`src/rtl/oc_allocator.sv`:
```
// oc_allocator: round-robin output-channel allocator; each output is held by one VC
// from header grant until that VC's tail flit is accepted downstream.
module oc_allocator #(
  parameter int IN_N  = 5,
  parameter int OUT_M = 5,
  parameter int IN_W  = (IN_N > 1) ? $clog2(IN_N) : 1
) (
  input  logic                  clk_i,
  input  logic                  rst_ni,
  input  logic [IN_N*OUT_M-1:0] req_i,
  input  logic [IN_N-1:0]       vld_i,
  input  logic [IN_N-1:0]       tail_i,
  input  logic [OUT_M-1:0]      oc_rdy_i,
  output logic [IN_N-1:0]       grant_o,
  output logic [OUT_M*IN_W-1:0] sel_o,
  output logic [OUT_M-1:0]      sel_vld_o
);
  localparam logic [0:0] FREE = 1'b0;
  localparam logic [0:0] BUSY = 1'b1;
  logic [0:0]      st   [OUT_M];
  logic [IN_W-1:0] own  [OUT_M];
  logic [IN_W-1:0] ptr  [OUT_M];
  logic [IN_W-1:0] win  [OUT_M];
  logic [IN_N-1:0] elig [OUT_M];
  logic [OUT_M-1:0] avail [IN_N];
  logic [OUT_M-1:0] ffo   [IN_N];
  logic [OUT_M-1:0] busy, any, rel;

  function automatic logic [IN_W-1:0] nxt(input logic [IN_W-1:0] p, input int k);
    return IN_W'((int'(p) + k) % IN_N);
  endfunction

  always_comb begin
    for (int o = 0; o < OUT_M; o++) busy[o] = (st[o] == BUSY);
  end

  always_comb begin
    grant_o = '0;
    for (int o = 0; o < OUT_M; o++)
      for (int i = 0; i < IN_N; i++)
        if (busy[o] && own[o] == IN_W'(i)) grant_o[i] = 1'b1;
  end

  // a multi-hot request only competes for its lowest-indexed free output
  always_comb begin
    for (int i = 0; i < IN_N; i++) begin
      avail[i] = req_i[i*OUT_M +: OUT_M] & ~busy;
      ffo[i]   = avail[i] & (~avail[i] + 1'b1);
    end
    for (int o = 0; o < OUT_M; o++)
      for (int i = 0; i < IN_N; i++)
        elig[o][i] = ffo[i][o] & ~grant_o[i];
  end

  always_comb begin
    for (int o = 0; o < OUT_M; o++) begin
      any[o] = 1'b0;
      win[o] = ptr[o];
      for (int k = 1; k <= IN_N; k++)
        if (!any[o] && elig[o][nxt(ptr[o], k)]) begin
          any[o] = 1'b1;
          win[o] = nxt(ptr[o], k);
        end
      rel[o] = busy[o] & vld_i[own[o]] & tail_i[own[o]] & oc_rdy_i[o];
    end
  end

  always_ff @(posedge clk_i or negedge rst_ni) begin
    if (!rst_ni) begin
      for (int o = 0; o < OUT_M; o++) begin
        st[o]  <= FREE;
        own[o] <= '0;
        ptr[o] <= IN_W'(IN_N - 1);
      end
    end else begin
      for (int o = 0; o < OUT_M; o++)
        if (busy[o]) begin
          if (rel[o]) st[o] <= FREE;
        end else if (any[o]) begin
          st[o]  <= BUSY;
          own[o] <= win[o];
          ptr[o] <= win[o];
        end
    end
  end

  always_comb begin
    sel_o = '0;
    for (int o = 0; o < OUT_M; o++) sel_o[o*IN_W +: IN_W] = busy[o] ? own[o] : '0;
  end

  assign sel_vld_o = busy;
endmodule

```
`config.mk`:
```
export PLATFORM = ihp-sg13g2
export DESIGN_NAME = oc_allocator
export DESIGN_NICKNAME = d
export VERILOG_FILES = /design/src/rtl/oc_allocator.sv
export SDC_FILE = /design/constraint.sdc
export NUM_CORES = 1
export LEC_CHECK = 0
export ABC_AREA = 1
export BUFFER_PORTS_ARGS = -buffer_cell sg13g2_buf_2
export CAP_MARGIN = 20
export CORE_ASPECT_RATIO = 1.1
export CORE_MARGIN = 20
export CORE_UTILIZATION = 40
export DETAILED_ROUTE_END_ITERATION = 8
export GPL_TIMING_DRIVEN = 0
export HOLD_SLACK_MARGIN = 0.03
export SLEW_MARGIN = 40
export SYNTH_ARGS = -nofsm -noshare
export SYNTH_HDL_FRONTEND = slang
export SYNTH_SLANG_ARGS = --single-unit
```
`constraint.sdc`:
```
create_clock -name clk_i -period 3.1 [get_ports clk_i]
set_input_delay 0.465 -clock clk_i [delete_from_list [all_inputs] [get_ports clk_i]]
set_output_delay 0.465 -clock clk_i [all_outputs]
set_load 0.05 [all_outputs]
```
==> results of run 1 <==
## layer usage
| metal | track usage, % | wire [microns] |
|---|---|---|
| Metal5 | 0.0293 | 45 |
| Metal4 | 0.0250 | 808 |
| Metal3 | 13.2 | 10100 |
| Metal2 | 19.7 | 11300 |
## worst paths after layout
kind	from	to	slack, ps	cells past startpoint
setup / recovery	own[13]$_DFFE_PN0P_	own[0]$_DFFE_PN0P_	930	17
hold / removal	own[8]$_DFFE_PN0P_	own[8]$_DFFE_PN0P_	350	2
max in group asynchronous	rst_ni	own[14]$_DFFE_PN0P_	1880	4
min in group asynchronous	rst_ni	sel_vld_o[2]$_DFF_PN0_	620	2
setup reg to reg	own[13]$_DFFE_PN0P_	own[0]$_DFFE_PN0P_	930	17
hold reg to reg	own[8]$_DFFE_PN0P_	own[8]$_DFFE_PN0P_	350	2
## registers in the layout (all words and copies together) (netlist names)
register,cells
own,15
ptr,5
sel_vld_o,5
## synth_stat cells
master / count
a21o_1: 5
a21oi_1: 37
a21oi_2: 5
a221oi_1: 1
a22oi_1: 21
and2_1: 4
buf_1: 2
buf_16: 3
buf_2: 4
buf_4: 3
buf_8: 11
dfrbpq_1: 25
inv_1: 117
inv_2: 19
inv_4: 8
nand2_1: 234
nand2_2: 34
nand2b_1: 28
nand2b_2: 5
nand3_1: 86
nand3b_1: 6
nand4_1: 23
nor2_1: 109
nor2_2: 29
nor2b_1: 29
nor2b_2: 8
nor3_1: 22
nor3_2: 4
o21ai_1: 30
or2_1: 3
xnor2_1: 2
## worst min-delay path, cell delays in order (launching register included)
cell and delay [ps]:
dfrbpq_1 220, nand2_1 60, nand2_1 40
## final cells by class
cell class / instances / area (sq um)
clock buffer: 5 / 118
multi-input combinational: 725 / 6320
clock inverter: 3 / 16.3
timing repair buffer: 80 / 700
buffer: 23 / 490
inverter: 144 / 862
fill: 1455 / 11700
sequential: 25 / 1220
## cells in the final DEF (no fill, tap or decap), types with 6 or more instances in the layout
cell type,netlist,final
a22oi_1,21,21
inv_4,8,8
nor2b_2,8,8
nand3b_1,6,6
buf_8,11,16
nor2b_1,29,29
nand2b_1,28,28
o21ai_1,30,30
nor3_1,22,22
a21oi_1,37,37
nand3_1,86,86
nand2_1,234,234
nor2_2,29,29
inv_2,19,19
buf_2,4,70
inv_1,117,120
nand2_2,34,34
buf_1,2,16
nor2_1,109,109
nand4_1,23,23
dfrbpq_1,25,25
## metrics by stage
stage / hold WS (ps) / util [%] / area, sq um / std cells / setup slack (ps)
CTS: 348 / 45.4 / 9730 / 1005 / 935
detailed placement: 336 / 44.8 / 9590 / 997 / 951
global placement: 331 / 44.3 / 9490 / 983 / 1050
floorplan: 300 / - / 8890 / 917 / 1180
finish: 349 / 45.4 / 9730 / 1005 / 928
global route: 372 / 45.4 / 9730 / 1005 / 657
## logic make-up (layout without fill, tap and decap cells)
group,count (synthesis),in the layout
xor+xnor,2,2
compound gates,99,99
simple gates,624,624
flops,25,25
buf+inv,167,255
==> metrics.md, run 1 <==
| Metric | Value |
|---|---|
| Grt ovf | `0` |
| I/O pins | `between 60 and 70` |
| Main combinational cell family by area after synthesis | `simple AND/OR/NAND/NOR gates` |
| Global placer's final weighted congestion | `around 0.54` |
| Post-synthesis compound-gate area fraction | `between 10% and 20%` |
| Share of the synthesized area in the top cell type | `19.1%` |
| Initial core utilization | `41.5%` |
| Number of synthesized register bits | `25` |
| TritonRoute pass-1 iters | `5` |
| Ys Warns | `1` |
| Vias per std cell | `just under 6` |
| Worst path buffer plus inverter count | `2` |
| Cells after Synth | `917` |
| XOR/XNOR Fraction of Synth Area | `less than 1%` |
| Clock Path Buffers | `2` |
| Number of buffers created by CTS | `5` |
| Crit path DAT | `2200 ps` |
| Max cap viols | `0` |
| RSZ-0062 raised after global routing | `false` |
| Part of the cycle the worst path needs | `70.1%` |
| Post-CTS Hold Buffers | `0` |
| Avg Cell Area, Syn | `9.70 sq um` |
| Final Hold Fails | `0` |
| Post-Route WL | `22,200 microns` |
| N_diodes | `0` |
| DIE AREA | `between 30,000 and 40,000 sq um` |
| Post-synth top area cell | `nand2_1` |
| Clock-pin transition on the worst setup and hold timing paths | `30 ps` |
| Simple-Gate Fraction of Synth Area | `slightly below 60%` |
| Outcome | `completed` |
| Root Driver | `buf_8` |
| Drt wl/cell | `22.1 microns` |
| CP Class | `flop to flop` |
| Port Buffers | `66` |
| Most Frequent Cell on Critical Path | `nand2_1` |
| F_max | `460 MHz` |
| Total Nets Final | `1,046` |
| CTS sink cnt | `25` |
| Setup TNS | `0 ps` |
| Vias | `roughly 5,900` |
| Critical path's slowest cell | `nor3_2` |
| Clk_skew | `around 6.7 ps` |
| Max-fanout violation count | `0` |
| CTS H-tree depth | `2` |
| Die width | `around 180 microns` |
| Largest net degree at the start of global routing | `9` |
| Critical Path RT | `3120 ps` |
| Initial antenna violation count | `0` |
| Routed Antenna Nets | `0` |
| First-pass GRT wire length | `34,000 microns` |
| CTS tree | `built` |
| Slew Viols, Final | `0` |
| Mux contribution to synthesized area | `0%` |
| Distinct cells, synth | `31` |
| Hold crit path type | `flop to flop` |
| Post-synthesis sequential area ratio | `13.8%` |
| CP max stage delay | `280 ps` |
| Worst-skew pair later-pin latency | `150 ps` |
| Fin crit period | `~2200 ps` |
| Core area | `21,400 sq um` |
| DRC violations left | `0` |
| Syn-to-layout area delta | `9.38%` |
| Detailed placement HPWL | `18,900 microns` |
| Site Rows | `40` |
| Worst slew margin | `88.4%` |
| Final setup vio count | `0` |
| Ranking of synthesized cells by area | `nand2_1, dfrbpq_1, nor2_1` |
| CP Launch Type | `flop` |
| Tapcells | `0` |
| Share of layout cells above drive strength 1 | `roughly a fifth` |
| Overall routing resource usage | `8.05%` |
| Crit end category | `flop` |
| Postcts setup bufs | `0` |
| Vias in the first global route | `5,573` |
| DR iter-0 viols | `287` |
| Worst-margin pin slew | `292 ps` |
| CP top delay family | `simple AND/OR/NAND/NOR gates` |
| Die height | `196 microns` |
| Synth Cell Area | `slightly below 9000 sq um` |
| Syn Nets | `approximately 960` |
| Critical Path Fanout Max | `8` |
| CP cell instances | `buf_16 > buf_1 > nor2_2 > nand2_1 > nand2_1 > nor3_2 > nand3_1 > nand2_1 > nand3_1 > nand2_1 > a21oi_1 > nand2_1 > nor2b_1 > nor2b_1 > nand2_1 > nor2_1 > nand3_1` |
| PostCTS Resize Cnt | `0` |
Power of run 1 is not shown: default switching activity piles up to over one toggle a cycle in this logic, so the estimate is an artifact.
==> inputs of run 2 (changes only) <==
==> constraint.sdc (replaced) <==
create_clock -name clk_i -period 2.1 [get_ports clk_i]
set_input_delay 0.315 -clock clk_i [delete_from_list [all_inputs] [get_ports clk_i]]
set_output_delay 0.315 -clock clk_i [all_outputs]
set_load 0.05 [all_outputs]
==> run 2 against run 1 <==
Against the previous run: cell count increased by 3.5%; worst setup slack got worse by 790 ps; wire length increased by 1.7%; register-to-register slack got worse by 790 ps; worst hold slack got worse by 0.60 ps; via count increased by 1.7%.
==> metrics.md, run 2 (synthesized netlist as in run 1, its figures left out) <==
| Metric | Value |
|---|---|
| Detailed placement HPWL | `18,900 microns (unchanged)` |
| Hold path start | `own[2]$_DFFE_PN0P_ (was own[8]$_DFFE_PN0P_)` |
| DR iter-0 viols | `265 (was 287)` |
| Hold path cells | `2 (unchanged)` |
| Outcome | `completed (unchanged)` |
| Crit end category | `flop (unchanged)` |
| Crit path from | `own[12]$_DFFE_PN0P_ (was own[13]$_DFFE_PN0P_)` |
| Die width | `182 microns (unchanged)` |
| Overall routing resource usage | `8.05% (about the same)` |
| CP Launch Type | `flop (unchanged)` |
| Global placer's final weighted congestion | `0.538 (unchanged)` |
| Number of buffers created by CTS | `5 (unchanged)` |
| CTS sink cnt | `25 (unchanged)` |
| Root Driver | `buf_8 (unchanged)` |
| Final Core Density | `47.2% (was 45.4%)` |
| F_max | `509 MHz (was 460 MHz)` |
| Tapcells | `0 (unchanged)` |
| # fillers | `1,447 (was 1,455)` |
| Post-CTS Hold Buffers | `0 (unchanged)` |
| CP cell instances | `buf_16 > buf_4 > nand2_2 > inv_2 > nand2_1 > nand2_1 > nor2_2 > nand2_2 > buf_1 > inv_4 > nand2_1 > nor2_1 > o21ai_1 > nand2_1 > nand2_2 > nand2b_1 > nor2_2 > nand2b_2 > nor2_2 > buf_1 > nand3b_1 > nand3_1 (was buf_16 > buf_1 > nor2_2 > nand2_1 > nand2_1 > nor3_2 > nand3_1 > nand2_1 > nand3_1 > nand2_1 > a21oi_1 > nand2_1 > nor2b_1 > nor2b_1 > nand2_1 > nor2_1 > nand3_1)` |
| Worst slew margin | `88.5% (was 88.4%)` |
| Part of the cycle the worst path needs | `93.5% (was 70.1%)` |
| Most frequent cells in the layout | `nand2_1, inv_1, nor2_1 (unchanged)` |
| TritonRoute pass-1 iters | `4 (was 5)` |
| Share of layout cells above drive strength 1 | `22.0% (was 20.3%)` |
| Total Nets Final | `1,081 (was 1,046)` |
| Biggest register | `own (unchanged)` |
| Clock-pin transition on the worst setup and hold timing paths | `40 ps (was 30 ps)` |
| Max-fanout violation count | `0 (unchanged)` |
| Fin crit period | `1960 ps (was 2170 ps)` |
| Critical Path Fanout Max | `8 (unchanged)` |
| DRC violations left | `0 (unchanged)` |
| CP max stage delay | `200 ps (was 280 ps)` |
| N_diodes | `0 (unchanged)` |
| Hold crit path type | `flop to flop (unchanged)` |
| Worst path buffer plus inverter count | `6 (was 2)` |
| Vias in the first global route | `5,575 (was 5,573)` |
| CP Class | `flop to flop (unchanged)` |
| Max cap viols | `0 (unchanged)` |
| Critical path's slowest cell | `dfrbpq_2 (was nor3_2)` |
| Critical Path RT | `2130 ps (was 3120 ps)` |
| Worst-margin pin slew | `289 ps (was 292 ps)` |
| Largest net degree at the start of global routing | `9 (unchanged)` |
| Most Frequent Cell on Critical Path | `nand2_1 (unchanged)` |
| Worst-skew pair later-pin latency | `150 ps (about the same)` |
| Syn-to-layout area delta | `13.7% (was 9.38%)` |
| Worst Hold End | `own[2]$_DFFE_PN0P_ (was own[8]$_DFFE_PN0P_)` |
| Busiest grt layer | `Metal2 (unchanged)` |
| Port Buffers | `66 (unchanged)` |
| Worst R2R Start | `own[12]$_DFFE_PN0P_ (was own[13]$_DFFE_PN0P_)` |
| GR Util Metal3 | `13.2% (about the same)` |
| Clk_skew | `6.42 ps (was 6.72 ps)` |
| Site Rows | `40 (unchanged)` |
| Routed Antenna Nets | `0 (unchanged)` |
| Clock Path Buffers | `2 (unchanged)` |
| Vias | `6,029 (was 5,926)` |
| Initial core utilization | `41.5% (unchanged)` |
| Worst R2R Setup Slack | `140 ps (was 930 ps)` |
| Sequential Area | `1230 sq um (was 1220 sq um)` |
| Core area | `21,400 sq um (unchanged)` |
| I/O pins | `67 (unchanged)` |
| Post-Route WL | `22,600 microns (was 22,200 microns)` |
| Final Hold Fails | `0 (unchanged)` |
| Max FFs per register | `15 (unchanged)` |
| Slew Viols, Final | `0 (unchanged)` |
| Die height | `196 microns (unchanged)` |
| Area of the multi-input gates | `6340 sq um (was 6320 sq um)` |
| Global-route Metal2 utilization | `19.6% (was 19.7%)` |
| DIE AREA | `35,800 sq um (unchanged)` |
| GR Layer Usage Metal4 | `0.0250% (unchanged)` |
| Drt wl/cell | `21.7 microns (was 22.1 microns)` |
| Commonest non-fill, non-tap cell in the layout | `nand2_1 (unchanged)` |
| CTS H-tree depth | `2 (unchanged)` |
| Vias per std cell | `5.80 (was 5.90)` |
| First-pass GRT wire length | `34,000 microns (about the same)` |
| Initial antenna violation count | `0 (unchanged)` |
| Reg2reg path depth | `22 (was 17)` |
| Crit path DAT | `2000 ps (was 2200 ps)` |
| CTS tree | `built (unchanged)` |
| Final setup vio count | `0 (unchanged)` |
| Critical R2R Capture | `own[10]$_DFFE_PN0P_ (was own[0]$_DFFE_PN0P_)` |
| Grt ovf | `0 (unchanged)` |
| CP top delay family | `simple AND/OR/NAND/NOR gates (unchanged)` |
[run 2: cell count changes in the layout (fill, tap and decap cells not counted), sizes merged]
cell  before  now
buf      108  143
[run 2: final cells by class]
class / instances / share of cell area (%)
timing repair buffer: 115 / 10.4
inverter: 144 / 8.54
clock buffer: 5 / 1.17
buffer: 23 / 4.85
clock inverter: 3 / 0.162
sequential: 25 / 12.2
multi-input combinational: 725 / 62.7
[run 2: layer usage]
metal | wire (microns) | up-vias
Metal5 | 20 | -
Metal4 | 1010 | 2
Metal3 | 10100 | 177
Metal2 | 11400 | 2694
Metal1 | - | 3156
[run 2: timing repair]
| item | CTS | global route |
|---|---|---|
| setup endpoints to repair | 9 | 23 |
| pin swaps | 2 | 24 |
| hold endpoints to repair | 0 | 0 |
| setup buffers | 1 | 34 |
| resized for setup | 3 | 24 |
[run 2: how the worst max path moves through the flow]
stage,endpoint,slack (ps),cells past startpoint
2_1_floorplan,sel_vld_o[0]$_DFF_PN0_,180,15
3_3_place_gp,own[0]$_DFFE_PN0P_,200,16
3_5_place_dp,own[11]$_DFFE_PN0P_,-50,18
4_1_cts,own[11]$_DFFE_PN0P_,40,18
5_1_grt,own[10]$_DFFE_PN0P_,-20,20
6_report,own[10]$_DFFE_PN0P_,140,22
[run 2: stage by stage]
| step | hold WS, ps | area (sq um) | setup TNS (ps) | worst slack, ps | cells |
|---|---|---|---|---|---|
| 4_1_cts | 348 | 9760 | 0 | 35.3 | 1006 |
| 5_1_grt | 372 | 10100 | -50.4 | -20.2 | 1040 |
| 2_1_floorplan | 300 | 8890 | 0 | 177 | 917 |
| 6_report | 349 | 10100 | 0 | 136 | 1040 |
| 3_5_place_dp | 336 | 9590 | -232 | -49.1 | 997 |
| 3_3_place_gp | 331 | 9490 | 0 | 205 | 983 |
[run 2: tightest hold or removal path, cell delays in order, from the launching register on]
cell,delay (ps)
dfrbpq_1,220
nand2_1,60
nand2_1,40
Power of run 2 is left out for the same reason.
